**config.mk**
```make
export PLATFORM = asap7
export DESIGN_NAME = dcm_ramp_ctrl
export DESIGN_NICKNAME = d
export VERILOG_FILES = /design/src/rtl/dcm_ramp_ctrl.sv
export SDC_FILE = /design/constraint.sdc
export NUM_CORES = 1
export LEC_CHECK = 0
export BUFFER_PORTS_ARGS = -buffer_cell BUFx2_ASAP7_75t_R
export CORE_MARGIN = 1
export CORE_UTILIZATION = 55
export CORNER = TC
export DETAILED_ROUTE_END_ITERATION = 7
export HOLD_SLACK_MARGIN = 6.0
export PLACE_DENSITY = 0.75
export SKIP_CTS_REPAIR_TIMING = 1
export SLEW_MARGIN = 40
export SYNTH_ARGS = -nofsm -noshare
export SYNTH_HDL_FRONTEND = slang
export SYNTH_SLANG_ARGS = --single-unit
```
**constraint.sdc**
```tcl
# times in ps, capacitances in fF
create_clock -name clk -period 760 [get_ports clk]
set_input_delay 152 -clock clk [delete_from_list [all_inputs] [get_ports clk]]
set_output_delay 152 -clock clk [all_outputs]
set_load 1 [all_outputs]
```
**src/rtl/dcm_ramp_ctrl.sv**
```systemverilog
// dcm_ramp_ctrl: duty-ramp controller for a DC motor channel, with direction reversal through a coast dwell.
// Ports:
//   clk, rst_n (async active-low)    : clock and reset
//   cmd_valid/cmd_ready              : command handshake; cmd_dir, cmd_duty, cmd_step, cmd_coast carry the target
//   tick                             : ramp update strobe
//   estop                            : level-sensitive emergency stop
//   dir, coast, pwm_duty             : registered motor channel outputs
//   busy, done                       : status; done pulses only when built with DCM_RAMP_DONE_EN
// Optional feature macro: DCM_RAMP_DONE_EN (enables the done pulse; otherwise done stays 0).
module dcm_ramp_ctrl #(
   parameter int DUTY_W       = 16,
   parameter int DWELL_CYCLES = 8
) (
   input  logic              clk,
   input  logic              rst_n,
   input  logic              cmd_valid,
   output logic              cmd_ready,
   input  logic              cmd_dir,
   input  logic [DUTY_W-1:0] cmd_duty,
   input  logic [DUTY_W-1:0] cmd_step,
   input  logic              cmd_coast,
   input  logic              tick,
   input  logic              estop,
   output logic              dir,
   output logic              coast,
   output logic [DUTY_W-1:0] pwm_duty,
   output logic              busy,
   output logic              done
);
   typedef enum logic [1:0] {IDLE, RAMP, DWELL, STOP} state_t;
   localparam logic [15:0] DWELL_LAST = 16'(DWELL_CYCLES - 1);
   state_t            state_q, state_d;
   logic              dir_q, dir_d, coast_q, coast_d, tgt_dir_q, tgt_dir_d;
   logic              busy_q, busy_d, done_q, done_d, ready_q, ready_d;
   logic [DUTY_W-1:0] duty_q, duty_d, tgt_duty_q, tgt_duty_d, step_q, step_d;
   logic [15:0]       dwell_q, dwell_d;
   logic              accept;
   logic [DUTY_W-1:0] rev_duty, up_duty, dn_duty;
   assign accept = cmd_valid & ready_q;
   // Saturating moves: a step of 0 or a step at least as large as the gap lands exactly on the target.
   assign rev_duty = (step_q == '0 || duty_q <= step_q) ? '0 : duty_q - step_q;
   assign up_duty  = (step_q == '0 || tgt_duty_q - duty_q <= step_q) ? tgt_duty_q : duty_q + step_q;
   assign dn_duty  = (step_q == '0 || duty_q - tgt_duty_q <= step_q) ? tgt_duty_q : duty_q - step_q;
   always_comb begin
      state_d    = state_q;
      dir_d      = dir_q;
      coast_d    = coast_q;
      duty_d     = duty_q;
      tgt_dir_d  = tgt_dir_q;
      tgt_duty_d = tgt_duty_q;
      step_d     = step_q;
      dwell_d    = dwell_q;
      done_d     = 1'b0;
      if (estop) begin
         state_d    = STOP;
         duty_d     = '0;
         coast_d    = 1'b1;
         tgt_duty_d = '0;
      end else begin
         case (state_q)
            IDLE, RAMP: begin
               if (accept && cmd_coast) begin
                  state_d    = IDLE;
                  tgt_dir_d  = dir_q;
                  tgt_duty_d = '0;
                  step_d     = cmd_step;
                  duty_d     = '0;
                  coast_d    = 1'b1;
               end else if (accept) begin
                  state_d    = RAMP;
                  tgt_dir_d  = cmd_dir;
                  tgt_duty_d = cmd_duty;
                  step_d     = cmd_step;
                  coast_d    = 1'b0;
               end else if (state_q == RAMP) begin
                  if (tgt_dir_q != dir_q) begin
                     // Reversal: ramp to zero first, then coast through the dwell before flipping dir.
                     if (duty_q == '0 || (tick && rev_duty == '0)) begin
                        duty_d  = '0;
                        coast_d = 1'b1;
                        dwell_d = '0;
                        state_d = DWELL;
                     end else if (tick) begin
                        duty_d = rev_duty;
                     end
                  end else if (duty_q == tgt_duty_q) begin
                     state_d = IDLE;
`ifdef DCM_RAMP_DONE_EN
                     done_d  = 1'b1;
`else
                     done_d  = 1'b0;
`endif
                  end else if (tick) begin
                     duty_d = (tgt_duty_q > duty_q) ? up_duty : dn_duty;
                  end
               end
            end
            DWELL: begin
               dwell_d = dwell_q + 16'd1;
               if (dwell_q == DWELL_LAST) begin
                  dwell_d = '0;
                  dir_d   = tgt_dir_q;
                  coast_d = 1'b0;
                  state_d = RAMP;
               end
            end
            default: state_d = IDLE;
         endcase
      end
      busy_d  = state_d != IDLE;
      ready_d = state_d == IDLE || state_d == RAMP;
   end
   always_ff @(posedge clk or negedge rst_n) begin
      if (!rst_n) begin
         state_q    <= IDLE;
         dir_q      <= 1'b0;
         coast_q    <= 1'b1;
         duty_q     <= '0;
         tgt_dir_q  <= 1'b0;
         tgt_duty_q <= '0;
         step_q     <= '0;
         dwell_q    <= '0;
         busy_q     <= 1'b0;
         done_q     <= 1'b0;
         ready_q    <= 1'b0;
      end else begin
         state_q    <= state_d;
         dir_q      <= dir_d;
         coast_q    <= coast_d;
         duty_q     <= duty_d;
         tgt_dir_q  <= tgt_dir_d;
         tgt_duty_q <= tgt_duty_d;
         step_q     <= step_d;
         dwell_q    <= dwell_d;
         busy_q     <= busy_d;
         done_q     <= done_d;
         ready_q    <= ready_d;
      end
   end
   assign cmd_ready = ready_q;
   assign dir       = dir_q;
   assign coast     = coast_q;
   assign pwm_duty  = duty_q;
   assign busy      = busy_q;
   assign done      = done_q;
endmodule

```
**asap7_excerpts/config.mk**
```make
# From asap7/config.mk (excerpt)
# The design's config.mk overrides what is set with ?=.
export DONT_USE_CELLS          = *x1p*_ASAP7* *xp*_ASAP7*
export DONT_USE_CELLS          += SDF* ICG*
export PLACE_DENSITY ?= 0.60
export MIN_ROUTING_LAYER       ?= M2
export MIN_CLK_ROUTING_LAYER   ?= M4
export MAX_ROUTING_LAYER       ?= M7
```
**asap7_excerpts/tech.lef**
```lef
# From asap7/lef/asap7_tech_1x_201209.lef (excerpt)
LAYER M2
  TYPE ROUTING ;
  DIRECTION HORIZONTAL ;
  WIDTH 0.018 ;
  PITCH 0.045 0.036 ;
END M2
LAYER M3
  TYPE ROUTING ;
  DIRECTION VERTICAL ;
  PITCH 0.036 ;
  WIDTH 0.018 ;
END M3
LAYER M4
  TYPE ROUTING ;
  DIRECTION HORIZONTAL ;
  PITCH 0.048 ;
  WIDTH 0.024 ;
END M4
LAYER M5
  TYPE ROUTING ;
  DIRECTION VERTICAL ;
  PITCH 0.048 ;
  WIDTH 0.024 ;
END M5
LAYER M6
  TYPE ROUTING ;
  DIRECTION HORIZONTAL ;
  PITCH 0.064 ;
  WIDTH 0.032 ;
END M6
LAYER M7
  TYPE ROUTING ;
  DIRECTION VERTICAL ;
  PITCH 0.064 ;
  WIDTH 0.032 ;
  TYPE ROUTING ;
  DIRECTION VERTICAL ;
END M7
# From asap7/lef/asap7sc7p5t_28_R_1x_220121a.lef (excerpt)
SITE asap7sc7p5t
  CLASS CORE ;
  SIZE 0.054 BY 0.270 ;
END asap7sc7p5t
```
**asap7_excerpts/setRC.tcl**
```tcl
# From asap7/setRC.tcl (excerpt)
# kohm/um and fF/um, for estimates until the routed wires are extracted.
set_layer_rc -layer M2 -resistance 4.62311E-02 -capacitance 1.84542E-01
set_layer_rc -layer M3 -resistance 3.63251E-02 -capacitance 1.53955E-01
set_layer_rc -layer M4 -resistance 2.03083E-02 -capacitance 1.89434E-01
set_layer_rc -layer M5 -resistance 1.93005E-02 -capacitance 1.71593E-01
set_layer_rc -layer M6 -resistance 1.18619E-02 -capacitance 1.76146E-01
set_layer_rc -layer M7 -resistance 1.25311E-02 -capacitance 1.47030E-01
set_wire_rc -signal -resistance 3.23151E-02 -capacitance 1.73323E-01
set_wire_rc -clock -resistance 5.13971E-02 -capacitance 1.44549E-01
```
**asap7_excerpts/cells.lib**
```liberty
/* Parts of the Liberty data used for synthesis and timing (excerpt, values as in the source). It
   holds, for a selection of cell families, the type with the most total area after synthesis of the
   first run. Some cells of the worst setup path after synthesis of the first run are included. Some
   of that path's arcs have their delay table, with only the index points near the path's slews and
   loads. The other tables are samples, cut to their first index points. Units and nominal
   conditions, the same in each file, are given once. Everything else is left out. */
/* asap7/lib/NLDM/asap7sc7p5t_AO_RVT_TT_nldm_211120.lib.gz */
library (asap7sc7p5t_AO_RVT_TT_nldm_211120) {
  delay_model : table_lookup;
  capacitive_load_unit (1,ff);
  leakage_power_unit : "1pW";
  time_unit : "1ps";
  voltage_unit : "1V";
  nom_temperature : 25;
  nom_voltage : 0.7;
  operating_conditions (PVT_0P7V_25C) {
    process : 1;
    temperature : 25;
    voltage : 0.7;
  }
  cell (AO21x1_ASAP7_75t_R) {
    area : 0.08748;
    leakage_power () {
      value : 121.333;
    }
    pin (Y) {
      direction : output;
      function : "(A1 * A2) + (B)";
    }
    pin (A1) {
      direction : input;
      capacitance : 0.556025;
    }
    pin (A2) {
      direction : input;
      capacitance : 0.57002;
    }
    pin (B) {
      direction : input;
      capacitance : 0.570737;
    }
  }
}
/* asap7/lib/NLDM/asap7sc7p5t_OA_RVT_TT_nldm_211120.lib.gz */
library (asap7sc7p5t_OA_RVT_TT_nldm_211120) {
  lu_table_template (delay_template_7x7_x1) {
    variable_1 : input_net_transition;
    variable_2 : total_output_net_capacitance;
  }
  cell (OAI21x1_ASAP7_75t_R) {
    area : 0.11664;
    pin (Y) {
      direction : output;
      function : "(!A1 * !A2) + (!B)";
      timing () {
        related_pin : "A2";
        timing_sense : negative_unate;
        timing_type : combinational;
        cell_rise (delay_template_7x7_x1) {
          index_1 ("10, 20");
          index_2 ("0.72, 1.44");
          values ( \
            "11.6909, 14.5349", \
            "14.1583, 17.2087" \
          );
        }
      }
    }
    pin (A1) {
      direction : input;
      capacitance : 1.1124;
    }
    pin (A2) {
      direction : input;
      capacitance : 0.952497;
    }
    pin (B) {
      direction : input;
      capacitance : 1.25069;
    }
  }
}
/* asap7/lib/NLDM/asap7sc7p5t_SEQ_RVT_TT_nldm_220123.lib */
library (asap7sc7p5t_SEQ_RVT_TT_nldm_220123) {
  lu_table_template (delay_template_7x7) {
    variable_1 : input_net_transition;
    variable_2 : total_output_net_capacitance;
  }
  power_lut_template (passive_power_template_7x1) {
    variable_1 : input_transition_time;
  }
  cell (DFFASRHQNx1_ASAP7_75t_R) {
    area : 0.37908;
    leakage_power () {
      value : 288.555;
    }
    pin (QN) {
      direction : output;
      function : "IQN";
      timing () {
        related_pin : "CLK";
        timing_sense : non_unate;
        timing_type : rising_edge;
        cell_fall (delay_template_7x7) {
          index_1 ("5, 10");
          index_2 ("2.88, 5.76, 11.52");
          values ( \
            "67.2161, 80.6453, 102.26", \
            "68.9454, 82.3745, 103.994" \
          );
        }
      }
    }
    pin (CLK) {
      direction : input;
      capacitance : 0.462899;
      internal_power () {
        when : "(!D * !RESETN * !SETN * !QN)";
        rise_power (passive_power_template_7x1) {
          index_1 ("5, 10, 20");
          values ( \
            "0.267014, 0.264108, 0.259228" \
          );
        }
      }
    }
    pin (D) {
      direction : input;
      capacitance : 0.561679;
    }
    pin (RESETN) {
      direction : input;
      capacitance : 0.73979;
    }
    pin (SETN) {
      direction : input;
      capacitance : 1.07945;
    }
    ff (IQN,IQNN) {
      clear : "!SETN";
      clocked_on : "CLK";
      next_state : "!D";
      preset : "!RESETN";
    }
  }
}
/* asap7/lib/NLDM/asap7sc7p5t_SIMPLE_RVT_TT_nldm_211120.lib.gz */
library (asap7sc7p5t_SIMPLE_RVT_TT_nldm_211120) {
  lu_table_template (delay_template_7x7_x1) {
    variable_1 : input_net_transition;
    variable_2 : total_output_net_capacitance;
  }
  cell (AND2x2_ASAP7_75t_R) {
    area : 0.08748;
    leakage_power () {
      value : 149.786;
    }
    pin (Y) {
      direction : output;
      function : "(A * B)";
    }
    pin (A) {
      direction : input;
      capacitance : 0.483326;
    }
    pin (B) {
      direction : input;
      capacitance : 0.526322;
    }
  }
  cell (NOR3x1_ASAP7_75t_R) {
    area : 0.16038;
    pin (Y) {
      direction : output;
      function : "(!A * !B * !C)";
      timing () {
        related_pin : "B";
        timing_sense : negative_unate;
        timing_type : combinational;
        cell_fall (delay_template_7x7_x1) {
          index_1 ("40, 80, 160");
          index_2 ("0.72, 1.44");
          values ( \
            "20.5131, 23.8804", \
            "27.4374, 32.2377", \
            "37.5219, 43.7887" \
          );
        }
      }
    }
    pin (A) {
      direction : input;
      capacitance : 1.31584;
    }
    pin (B) {
      direction : input;
      capacitance : 1.27821;
    }
    pin (C) {
      direction : input;
      capacitance : 1.2352;
    }
  }
  cell (OR3x1_ASAP7_75t_R) {
    area : 0.08748;
    pin (Y) {
      direction : output;
      function : "(A) + (B) + (C)";
      timing () {
        related_pin : "B";
        timing_sense : positive_unate;
        timing_type : combinational;
        cell_fall (delay_template_7x7_x1) {
          index_1 ("5, 10");
          index_2 ("0.72, 1.44, 2.88");
          values ( \
            "27.4302, 31.0292, 36.947", \
            "28.5706, 32.1562, 38.094" \
          );
        }
      }
    }
    pin (A) {
      direction : input;
      capacitance : 0.591509;
    }
    pin (B) {
      direction : input;
      capacitance : 0.553062;
    }
    pin (C) {
      direction : input;
      capacitance : 0.553348;
    }
  }
  cell (XNOR2x2_ASAP7_75t_R) {
    area : 0.16038;
    leakage_power () {
      value : 236.537;
    }
    pin (Y) {
      direction : output;
      function : "(A * B) + (!A * !B)";
    }
    pin (A) {
      direction : input;
      capacitance : 0.972655;
    }
    pin (B) {
      direction : input;
      capacitance : 0.940348;
    }
  }
}
```
# The excerpt's cells in the synthesized netlist of the first run
[synth_cell_usage] cell="DFFASRHQNx1" n=71 total_area_um2=26.915
[synth_cell_usage] cell="XNOR2x2" n=67 total_area_um2=10.745
[synth_cell_usage] cell="AND2x2" n=76 total_area_um2=6.648
[synth_cell_usage] cell="AO21x1" n=71 total_area_um2=6.211
[synth_cell_usage] cell="OR3x1" n=27 total_area_um2=2.362
[synth_cell_usage] cell="OAI21x1" n=20 total_area_um2=2.333
[synth_cell_usage] cell="NOR3x1" n=5 total_area_um2=0.802
[synth_cell_usage] cell="types not in the excerpt (50)" n=672 total_area_um2=75.393
[synth_cell_usage] cell="all cells" n=1009 total_area_um2=131.410

# Slew, load and delay along the worst setup path after synthesis of the first run
# No wires, ideal clock.
[synth_path_start] path_kind="register to register" launch_clk_at_ps=0.0
[synth_path_arcs] cell="DFFASRHQNx1" pins="CLK to QN" edges="rise to fall" input_transition_ps=0.0 load_fF=10.52 cell_delay_ps=96.8
[synth_path_arcs] cell="INVx3" pins="A to Y" edges="fall to rise" input_transition_ps=85.7 load_fF=6.00 cell_delay_ps=32.9
[synth_path_arcs] cell="FAx1" pins="A to CON" edges="rise to fall" input_transition_ps=38.4 load_fF=3.31 cell_delay_ps=38.3
[synth_path_arcs] cell="MAJx2" pins="C to Y" edges="fall to fall" input_transition_ps=61.9 load_fF=1.62 cell_delay_ps=41.6
[synth_path_arcs] cell="OA211x2" pins="A2 to Y" edges="fall to fall" input_transition_ps=13.4 load_fF=2.68 cell_delay_ps=37.3
[synth_path_arcs] cell="OA21x2" pins="A2 to Y" edges="fall to fall" input_transition_ps=19.8 load_fF=0.55 cell_delay_ps=26.1
[synth_path_arcs] cell="OR3x1" pins="B to Y" edges="fall to fall" input_transition_ps=8.4 load_fF=2.50 cell_delay_ps=36.2
[synth_path_arcs] cell="XNOR2x2" pins="B to Y" edges="fall to fall" input_transition_ps=23.6 load_fF=1.36 cell_delay_ps=30.5
[synth_path_arcs] cell="XNOR2x2" pins="B to Y" edges="fall to rise" input_transition_ps=11.7 load_fF=1.02 cell_delay_ps=29.3
[synth_path_arcs] cell="AND5x1" pins="C to Y" edges="rise to rise" input_transition_ps=11.3 load_fF=0.55 cell_delay_ps=39.1
[synth_path_arcs] cell="AND3x1" pins="B to Y" edges="rise to rise" input_transition_ps=15.3 load_fF=0.57 cell_delay_ps=24.5
[synth_path_arcs] cell="AO21x1" pins="A2 to Y" edges="rise to rise" input_transition_ps=12.3 load_fF=4.25 cell_delay_ps=33.8
[synth_path_arcs] cell="BUFx2" pins="A to Y" edges="rise to rise" input_transition_ps=40.8 load_fF=8.52 cell_delay_ps=42.8
[synth_path_arcs] cell="NOR3x1" pins="B to Y" edges="rise to fall" input_transition_ps=41.2 load_fF=0.55 cell_delay_ps=19.9
[synth_path_arcs] cell="OR4x1" pins="B to Y" edges="fall to fall" input_transition_ps=20.1 load_fF=0.95 cell_delay_ps=38.9
[synth_path_arcs] cell="OAI21x1" pins="A2 to Y" edges="fall to rise" input_transition_ps=15.7 load_fF=0.56 cell_delay_ps=12.4
[synth_capture] arrival_time_ps=580.2 required_ps=737.1 setup_slack_ps=156.9

==> results of run 1 <==
## cells by family after synthesis
| family | count (synthesis) | synth area share |
|---|---|---|
| AOI/OAI and AO/OA | 311 | 0.304 |
| xor gates and xnor gates | 116 | 0.142 |
| adders and majority gates | 44 | 0.0474 |
| buffers and inverters | 136 | 0.0669 |
| DFF | 71 | 0.205 |
| other | 2 | 0.000666 |
| and+or+nand+nor | 329 | 0.234 |
## routing by layer
metal  GRT usage  up-vias  wire (um)
M5        0.0205        0         56
M3         0.262      836       1600
M2         0.312     5878       1200
M4        0.0332       59        441
M7             0        -          0
M6             0        0          0
M1             -     3778          -
## synth_stat cells (5+ instances only)
| library cell | n | share of area |
|---|---|---|
| AOI22x1 | 7 | 0.0078 |
| FAx1 | 6 | 0.0093 |
| OR3x1 | 27 | 0.018 |
| DFFASRHQNx1 | 71 | 0.20 |
| AO22x1 | 36 | 0.036 |
| AO222x2 | 7 | 0.0093 |
| NAND2x1 | 69 | 0.046 |
| OA21x2 | 25 | 0.019 |
| XNOR2x1 | 5 | 0.0067 |
| OA211x2 | 32 | 0.028 |
| XNOR2x2 | 67 | 0.082 |
| NAND3x1 | 5 | 0.0061 |
| AND3x1 | 40 | 0.027 |
| AO211x2 | 19 | 0.034 |
| AND4x2 | 6 | 0.0053 |
| MAJx2 | 37 | 0.037 |
| INVx2 | 6 | 0.0027 |
| AO32x1 | 20 | 0.018 |
| AND4x1 | 24 | 0.019 |
| AO21x1 | 71 | 0.047 |
| BUFx2 | 43 | 0.024 |
| OAI21x1 | 20 | 0.018 |
| AOI21x1 | 23 | 0.020 |
| AND5x1 | 8 | 0.0071 |
| AND2x2 | 76 | 0.051 |
| AO221x1 | 16 | 0.018 |
| AOI211x1 | 10 | 0.013 |
| NOR3x1 | 5 | 0.0061 |
| OR2x2 | 22 | 0.015 |
| XOR2x2 | 44 | 0.054 |
| INVx1 | 66 | 0.022 |
| BUFx3 | 8 | 0.0053 |
| OR4x1 | 19 | 0.015 |
| NOR2x1 | 21 | 0.014 |
## final timing paths
path | start | end | cells past startpoint
max in group asynchronous | rst_n | pwm_duty[2]$_DFFE_PN0P_ | 2
min in group asynchronous | rst_n | dir$_DFFE_PN0P_ | 1
hold reg to reg | coast$_DFFE_PN1P_ | coast$_DFFE_PN1P_ | 1
setup / recovery | pwm_duty[10]$_DFFE_PN0P_ | pwm_duty[13]$_DFFE_PN0P_ | 13
setup reg to reg | pwm_duty[10]$_DFFE_PN0P_ | pwm_duty[13]$_DFFE_PN0P_ | 13
hold / removal | coast$_DFFE_PN1P_ | coast$_DFFE_PN1P_ | 1
## per-stage QoR
stage          setup slack (ps)  hold slack [ps]  instance area, um2
6_report                   83.9             56.2                 140
5_1_grt                    71.9             59.5                 140
4_1_cts                    93.4             56.6                 140
3_5_place_dp                101             57.8                 138
3_3_place_gp               99.7             57.8                 138
2_1_floorplan               157             54.8                 134
## layout make-up
type | instances | area share
repair buffers | 74 | 0.0402
inverters | 74 | 0.0241
multi-input cells | 800 | 0.682
clock inverters | 6 | 0.00728
well taps | 112 | 0.0233
tie cells | 72 | 0.0225
clock buffers | 10 | 0.00801
flip-flops and latches | 71 | 0.192
## state kept, by name, summed over array words and instances (netlist names), 2 cells and up
name / count
step_q: 16
tgt_duty_q: 16
pwm_duty: 16
dwell_q: 16
state_q: 2
## worst max-delay path, cell delays in order, from the launching register on
cell,delay [ps]
DFFASRHQNx1,107
INVx1,63
AO22x1,56
AOI221x1,26
OR4x1,42
AOI211x1,33
XNOR2x2,43
OR4x1,34
OR4x1,45
AND2x4,29
OA211x2,56
AOI21x1,51
AO221x1,43
AO222x2,24
==> key figures, run 1 <==
Cells and area
  • Multi-input gate area: 95.6 um2
  • Commonest non-fill, non-tap cell in the layout: AND2x2
  • Most frequent cells in the layout: AND2x2 (76), AO21x1 (71), DFFASRHQNx1 (71), TIEHIx1 (71), NAND2x1 (69)
  • Area Growth Syn to Fin: 6.61%
  • Ratio of cells with drive above 1 in the final layout: 0.412
  • Fin nets: 1,147
  • Fin util: 0.602
  • Register area: 26.9 um2
  • Cell Count, Final, Fillers Out: 1,219
  • Fillers: 1,267
  • Diode count: 0

Clocking
  • CTS sink count: 71
  • TritonCTS clock tree: done
  • Clock latency on the worst-skew pair: 69 ps
  • CTS Root Cell: BUFx4
  • Htree depth: 3
  • Clock transition at the registers of the reported paths: 30 ps
  • Clock Path Buffers: 2
  • Total CTS buffers: 9

Routing
  • 1st-iter DRT viols: 237
  • Vias: 10,600
  • DRC errors left: 0
  • Post-DRT Antenna Nets: 0
  • Drt total wl: 3.30 mm
  • Average wire per standard cell: 2.71 um
  • Vias per Instance: 8.66
  • TritonRoute pass-1 iters: 4

Placed design
  • Placed Cells: 1,203
  • Gp weighted congestion: 0.646
  • Dpl hpwl: 2.60 mm
  • Input/output buffers: 58

Yosys
  • Cells after Synth: 1,009
  • Cell variety after synth: 57
  • Synth warn: 1
  • Register area share after synthesis: 0.205
  • Syn avg cell area: 0.130 um2
  • Synth Register Bits: 71
  • Cell Area, Synth: 131 um2
  • Synth Flop Type: DFFASRHQNx1
  • FFs w/ async S/R, synth: 1.00

Floorplan
  • Num ports: 60
  • Initial Util: 0.565
  • Core ar.: 233 um2
  • Die area: 305 um2
  • Die Height: 17.5 um
  • Die width: 17.5 um
  • # rows: 56

Run
  • Max cap viols: 0

Worst setup path
  • Startpoint types: flop
  • Crit path max fanout: 12
  • Reg2Reg Setup Slack: 84 ps
  • Worst setup EP type: flop
  • Worst Path Class, Setup: reg -> reg
  • Critical Path AT: 727 ps
  • CP Data Required Time: 811 ps

Timing
  • Skew final: 6.04 ps
  • Worst slew pin tran: 175 ps
  • Final Cycle Share: 0.890
  • Max frequency: 1.48 GHz
  • TNS Setup: 0 ps
  • Fin. Hold Viols: 0
  • Max_slew headroom: 0.454
  • Minimum clock period: 676 ps
  • RSZ-0062 raised after global routing: no
  • Slew Limit Fails: 0
  • # setup viols final: 0

Global route
  • Largest net degree at the start of global routing: 51
  • Total gr overflow: 0
  • First-pass GRT wire length: 4.95 mm
  • Total GRT Usage: 0.129
  • Vias in the first global route: 8,979

Status
  • Status: finished, final reports clean

Min path
  • Hold Path Class: reg -> reg
Power of run 1 is not shown: default switching activity piles up to over one toggle a cycle in this logic, so the estimate is an artifact.
==> run 2: changes to the inputs <==
--- a/config.mk
+++ b/config.mk
@@ -6,12 +6,15 @@
 export NUM_CORES = 1
 export LEC_CHECK = 0
 export BUFFER_PORTS_ARGS = -buffer_cell BUFx2_ASAP7_75t_R
+export CELL_PAD_IN_SITES_DETAIL_PLACEMENT = 1
+export CELL_PAD_IN_SITES_GLOBAL_PLACEMENT = 2
+export CORE_ASPECT_RATIO = 0.6
 export CORE_MARGIN = 1
-export CORE_UTILIZATION = 55
+export CORE_UTILIZATION = 45
 export CORNER = TC
 export DETAILED_ROUTE_END_ITERATION = 7
 export HOLD_SLACK_MARGIN = 6.0
-export PLACE_DENSITY = 0.75
+export PLACE_DENSITY_LB_ADDON = 0.1
 export SKIP_CTS_REPAIR_TIMING = 1
 export SLEW_MARGIN = 40
 export SYNTH_ARGS = -nofsm -noshare
==> constraint.sdc (replaced) <==
# times in ps, capacitances in fF
create_clock -name clk -period 790 [get_ports clk]
set_input_delay 158 -clock clk [delete_from_list [all_inputs] [get_ports clk]]
set_output_delay 158 -clock clk [all_outputs]
set_load 1 [all_outputs]
==> run 2 against run 1 <==
Final area rose by 0.40%. Critical path type unchanged. Setup slack improved by 7.8 ps. Highest routed layer is now M6. Critical endpoint unchanged. Global-route usage rose by 0.81 points.
==> key figures, run 2 (synthesis results as in run 1) <==
Status
  • Status: finished, final reports clean

Floorplan
  • Num ports: 60
  • Initial Util: 0.460
  • Die width: 24.1 um
  • # rows: 48
  • Die area: 367 um2
  • Die Height: 15.2 um
  • Core ar.: 286 um2

Global route
  • Total gr overflow: 0
  • First-pass GRT wire length: 5.98 mm
  • Total GRT Usage: 0.137
  • Largest net degree at the start of global routing: 72
  • Vias in the first global route: 9,404

Clocking
  • Clock Path Buffers: 2
  • Total CTS buffers: 9
  • CTS Root Cell: BUFx8
  • Clock latency on the worst-skew pair: 58 ps
  • TritonCTS clock tree: done
  • Clock transition at the registers of the reported paths: 17 ps
  • Htree depth: 3
  • CTS sink count: 71

Routing
  • Drt total wl: 4.21 mm
  • Average wire per standard cell: 3.49 um
  • Routed wl M4: 683 um
  • 1st-iter DRT viols: 335
  • Post-DRT Antenna Nets: 0
  • TritonRoute pass-1 iters: 4
  • Vias per Instance: 9.28
  • Vias: 11,200
  • M2 wire length: 1.83 mm
  • WL M3: 1.63 mm
  • DRC errors left: 0

Cells and area
  • Multi-input gate area: 95.6 um2
  • Fillers: 1,924
  • Most frequent cells in the layout: AND2x2 (76), AO21x1 (71), DFFASRHQNx1 (71), TIEHIx1 (71), NAND2x1 (69)
  • Fin nets: 1,151
  • Diode count: 0
  • Register area: 26.9 um2
  • Commonest non-fill, non-tap cell in the layout: AND2x2
  • Ratio of cells with drive above 1 in the final layout: 0.414
  • Area Growth Syn to Fin: 7.03%

Placed design
  • Dpl hpwl: 3.36 mm
  • Gp weighted congestion: 0.648
  • Input/output buffers: 58

Timing
  • Slew Limit Fails: 0
  • Worst slew pin tran: 185 ps
  • Skew final: 3.71 ps
  • Max_slew headroom: 0.422
  • Fin. Hold Viols: 0
  • Max frequency: 1.43 GHz
  • Minimum clock period: 698 ps
  • RSZ-0062 raised after global routing: no
  • # setup viols final: 0
  • TNS Setup: 0 ps
  • Final Cycle Share: 0.884

Worst setup path
  • Worst-case reg-to-reg path depth: 14
  • Critical Path AT: 738 ps
  • CP Launch Point: pwm_duty[3]$_DFFE_PN0P_
  • Worst setup EP type: flop
  • Startpoint types: flop
  • Worst Path Class, Setup: reg -> reg
  • R2r startpoint: pwm_duty[3]$_DFFE_PN0P_
  • CP Data Required Time: 830 ps
  • Crit path max fanout: 21

Min path
  • Hold Path Class: reg -> reg
  • Hold Path Origin: coast$_DFFE_PN1P_
  • Worst hold path depth: 1

Run
  • Max cap viols: 0
-- run 2: through the flow --
step           instance area (um2)  hold WS, ps  worst slack, ps  utilization  std cells
2_1_floorplan                  134         54.8              187            -       1079
3_3_place_gp                   138         59.0              115        0.482       1189
3_5_place_dp                   138         57.6              111        0.482       1189
4_1_cts                        140         58.1              108        0.490       1205
5_1_grt                        141         61.1             88.0        0.493       1207
6_report                       141         58.3             91.7        0.493       1207
-- run 2: layout make-up --
cell class                 instances  area share
clock buffer                      14      0.0154
clock inverter                     2     0.00114
inverter                          74      0.0240
multi-input combinational        800       0.680
sequential                        71       0.191
tap                               96      0.0199
tie                               72      0.0224
timing repair buffer              78      0.0459
-- run 2: routing by layer --
| layer | track usage | vias up | part of all wire |
|---|---|---|---|
| M7 | 0 | - | 0 |
| M4 | 0.0670 | 87 | 0.16 |
| M2 | 0.372 | 6416 | 0.43 |
| M3 | 0.215 | 912 | 0.39 |
| M5 | 0.0213 | 3 | 0.016 |
| M6 | 0.00102 | 0 | 0.00024 |
| M1 | - | 3786 | - |
-- run 2: worst paths after layout --
kind	slack (ps)	to
worst max-delay path	92	pwm_duty[13]$_DFFE_PN0P_
worst max register to register	92	pwm_duty[13]$_DFFE_PN0P_
min in group asynchronous	116	state_q[1]$_DFF_PN0_
max in group asynchronous	608	dwell_q[10]$_DFFE_PN0P_
worst min-delay path	58	coast$_DFFE_PN1P_
worst min register to register	58	coast$_DFFE_PN1P_
-- run 2: critical path, cell delays in order, from the launching register on --
cell         delay (ps)
DFFASRHQNx1          98
XNOR2x2              56
AND2x2               40
AOI21x1              33
AO221x1              72
OR4x1                31
AND5x1               48
XNOR2x2              42
OR4x1                39
AND3x1               20
AO21x1               30
BUFx3                44
AOI21x1              49
AO221x1              42
AO222x2              24
Power of run 2 is left out for the same reason.
==> run 3: changes to the inputs <==
--- a/config.mk
+++ b/config.mk
@@ -5,16 +5,18 @@
 export SDC_FILE = /design/constraint.sdc
 export NUM_CORES = 1
 export LEC_CHECK = 0
+export ABC_AREA = 1
 export BUFFER_PORTS_ARGS = -buffer_cell BUFx2_ASAP7_75t_R
-export CELL_PAD_IN_SITES_DETAIL_PLACEMENT = 1
-export CELL_PAD_IN_SITES_GLOBAL_PLACEMENT = 2
+export CELL_PAD_IN_SITES_DETAIL_PLACEMENT = 0
+export CELL_PAD_IN_SITES_GLOBAL_PLACEMENT = 1
 export CORE_ASPECT_RATIO = 0.6
 export CORE_MARGIN = 1
-export CORE_UTILIZATION = 45
+export CORE_UTILIZATION = 54
 export CORNER = TC
 export DETAILED_ROUTE_END_ITERATION = 7
 export HOLD_SLACK_MARGIN = 6.0
 export PLACE_DENSITY_LB_ADDON = 0.1
+export RECOVER_POWER = 50
 export SKIP_CTS_REPAIR_TIMING = 1
 export SLEW_MARGIN = 40
 export SYNTH_ARGS = -nofsm -noshare
==> run 3 against run 2 <==
Critical path depth up 4. Non-clock buffer count shrank 8. Sequential share of layout area shrank 3.2 points. Worst hold slack worse by 2.4 ps. Synthesized cell count up 38%. Flip-flop and latch count stayed put. Utilization grew 8.2 points. Die area grew 1.7%. Synthesized area rose by 22%. Setup slack improved by 25 ps. Cell count increased by 32%.
==> key figures, run 3 <==
Routing
  • Drt total wl: 4.48 mm
  • Post-DRT Antenna Nets: 0
  • Vias: 13,100
  • DRC errors left: 0
  • Average wire per standard cell: 2.81 um
  • Vias per Instance: 8.21
  • TritonRoute pass-1 iters: 5
  • 1st-iter DRT viols: 315

Yosys
  • Main combinational cell family by area after synthesis: simple AND/OR/NAND/NOR gates
  • Register area share after synthesis: 0.167
  • Cell Area, Synth: 161 um2
  • Synth cell count leaders: NAND2x1 (195), NOR2x1 (179), AOI21x1 (173)
  • Xor and xnor area share after synthesis: 0.0878
  • Post-synth top area share: 0.167
  • Synth warn: 1
  • Compound-Gate Fraction of Synth Area: 0.317
  • Synth Register Bits: 71
  • Syn avg cell area: 0.115 um2
  • Adder-Cell Fraction of Synth Area: 0.0182
  • Synth Flop Type: DFFASRHQNx1
  • Synth area leader: DFFASRHQNx1
  • Simple-Gate Fraction of Synth Area: 0.326
  • Cells after Synth: 1,397
  • Dominant cells by area after synthesis: DFFASRHQNx1 (17%), AOI21x1 (13%), OAI21x1 (12%)
  • Count leader, synth: NAND2x1
  • Cell variety after synth: 41
  • FFs w/ async S/R, synth: 1.00

Run
  • Max cap viols: 0

Power
  • Combinational power share: 0.841
  • Switching part of the total: 0.607
  • Clk network pwr share: 0.054
  • Maximum VDD drop: 3.51 mV
  • Leakage: 126 nW
  • Internal: 0.746 mW
  • Final Total Pwr: 1.90 mW
  • P_sw: 1.15 mW
  • Power density over cell area: 11,200 nW/um2
  • Part of the power in registers: 0.105

Worst setup path
  • CP Data Required Time: 829 ps
  • Worst Path Class, Setup: reg -> reg
  • Critical Path AT: 713 ps
  • Worst setup EP type: flop
  • Startpoint types: flop
  • Crit path max fanout: 14
  • Worst-case reg-to-reg path depth: 18

Min path
  • Hold Path Class: reg -> reg
  • Worst hold path depth: 1

Timing
  • Worst slew pin tran: 230 ps
  • Worst hold slack: 55.9 ps
  • Final Cycle Share: 0.853
  • Max_slew headroom: 0.283
  • Slew Limit Fails: 0
  • Fin. Hold Viols: 0
  • Skew final: 4.58 ps
  • Max frequency: 1.48 GHz
  • Minimum clock period: 674 ps
  • RSZ-0062 raised after global routing: no
  • TNS Setup: 0 ps
  • # setup viols final: 0

Floorplan
  • Core ar.: 294 um2
  • Die width: 24.3 um
  • Die area: 373 um2
  • Num ports: 60
  • # rows: 49
  • Die Height: 15.4 um
  • Initial Util: 0.546

Cells and area
  • Most frequent cells in the layout: NAND2x1 (195), NOR2x1 (179), AOI21x1 (173), OAI21x1 (160), INVx1 (144)
  • Commonest non-fill, non-tap cell in the layout: NAND2x1
  • Fin nets: 1,535
  • Diode count: 0
  • Fillers: 1,756
  • Area Growth Syn to Fin: 5.11%
  • Ratio of cells with drive above 1 in the final layout: 0.205

Clocking
  • TritonCTS clock tree: done
  • CTS sink count: 71
  • Htree depth: 3
  • Clock transition at the registers of the reported paths: 19 ps
  • Clock latency on the worst-skew pair: 60 ps
  • CTS Root Cell: BUFx8
  • Clock Path Buffers: 2
  • Total CTS buffers: 9

Global route
  • First-pass GRT wire length: 6.54 mm
  • Largest net degree at the start of global routing: 72
  • Total gr overflow: 0
  • Vias in the first global route: 10,800
  • Total GRT Usage: 0.147

Placed design
  • Dpl hpwl: 3.67 mm
  • Gp weighted congestion: 0.649
  • Input/output buffers: 58

Status
  • Status: finished, final reports clean
## run 3: changes by cell type after synthesis, moves of 24 or more
cell	before	now
NOR2x1	21	179
AOI21x1	23	173
OAI21x1	20	160
NAND2x1	69	195
INVx1	66	144
XNOR2x2	67	24
AND2x2	76	37
AO22x1	36	0
OA211x2	32	2
MAJx2	37	13
NAND2x2	0	24
## run 3: power by group through the flow
stage | sequential (mW) | clock (mW) | combinational [mW]
2_1_floorplan | 0.141 | 0 | 1.47
3_3_place_gp | 0.202 | 0 | 1.57
3_5_place_dp | 0.202 | 0 | 1.57
4_1_cts | 0.200 | 0.103 | 1.58
5_1_grt | 0.202 | 0.107 | 1.66
6_report | 0.199 | 0.102 | 1.59
## run 3: final timing paths
kind	startpoint	endpoint	slack, ps
setup / recovery	pwm_duty[1]$_DFFE_PN0P_	pwm_duty[15]$_DFFE_PN0P_	116
hold / removal	coast$_DFFE_PN1P_	coast$_DFFE_PN1P_	56
setup reg to reg	pwm_duty[1]$_DFFE_PN0P_	pwm_duty[15]$_DFFE_PN0P_	116
hold reg to reg	coast$_DFFE_PN1P_	coast$_DFFE_PN1P_	56
max in group asynchronous	rst_n	coast$_DFFE_PN1P_	451
min in group asynchronous	rst_n	dwell_q[9]$_DFFE_PN0P_	134
## run 3: per-stage QoR
| step | util | worst slack (ps) | cells | cell area (um2) |
|---|---|---|---|---|
| global placement | 0.565 | 139 | 1574 | 166 |
| detailed placement | 0.565 | 123 | 1574 | 166 |
| global route | 0.574 | 90.2 | 1593 | 169 |
| floorplan | - | 229 | 1467 | 164 |
| finish | 0.574 | 116 | 1593 | 169 |
| CTS | 0.573 | 124 | 1590 | 169 |
## run 3: layer usage
metal	track usage	share of wire	vias to the layer above	wire, um
M7	0	0.00022	-	1
M6	0	0.0018	2	8
M5	0.0183	0.015	10	66
M4	0.0608	0.15	86	689
M3	0.239	0.40	1061	1790
M2	0.405	0.43	7228	1930
M1	-	-	4694	-
## run 3: final cells by class
type / instances / area, um2 / area share
clock buffer: 11 / 1.98 / 0.0117
multi-input combinational: 1097 / 120 / 0.713
sequential: 71 / 26.9 / 0.159
clock inverter: 5 / 0.467 / 0.00276
tie: 72 / 3.15 / 0.0186
tap: 98 / 2.86 / 0.0169
inverter: 169 / 7.86 / 0.0465
timing repair buffer: 70 / 5.35 / 0.0317
## run 3: kinds of logic (layout without fill, tap and decap cells)
family                   Yosys count  after routing
AO/OA/AOI/OAI                    454            454
other                              2             72
AND/OR/NAND/NOR                  536            536
XOR/XNOR                          88             88
flip-flops                        71             71
buffers and inverters            227            255
adder cells (fa/ha/maj)           19             19
## run 3: critical path: stages, from the launching register on
cell and delay, ps:
DFFASRHQNx1 111, INVx2 42, FAx1 75, INVx1 37, OAI21x1 27, AOI21x1 23
OAI21x1 25, NOR2x1 20, OAI21x1 17, NAND2x1 13, NAND2x1 24, NOR2x2 21
NAND2x1 21, OAI21x1 22, AOI21x1 87, NOR2x1 34, OAI21x1 21, OAI21x1 13
NAND2x1 12
No activity file was read; power rests on OpenSTA's default activity.
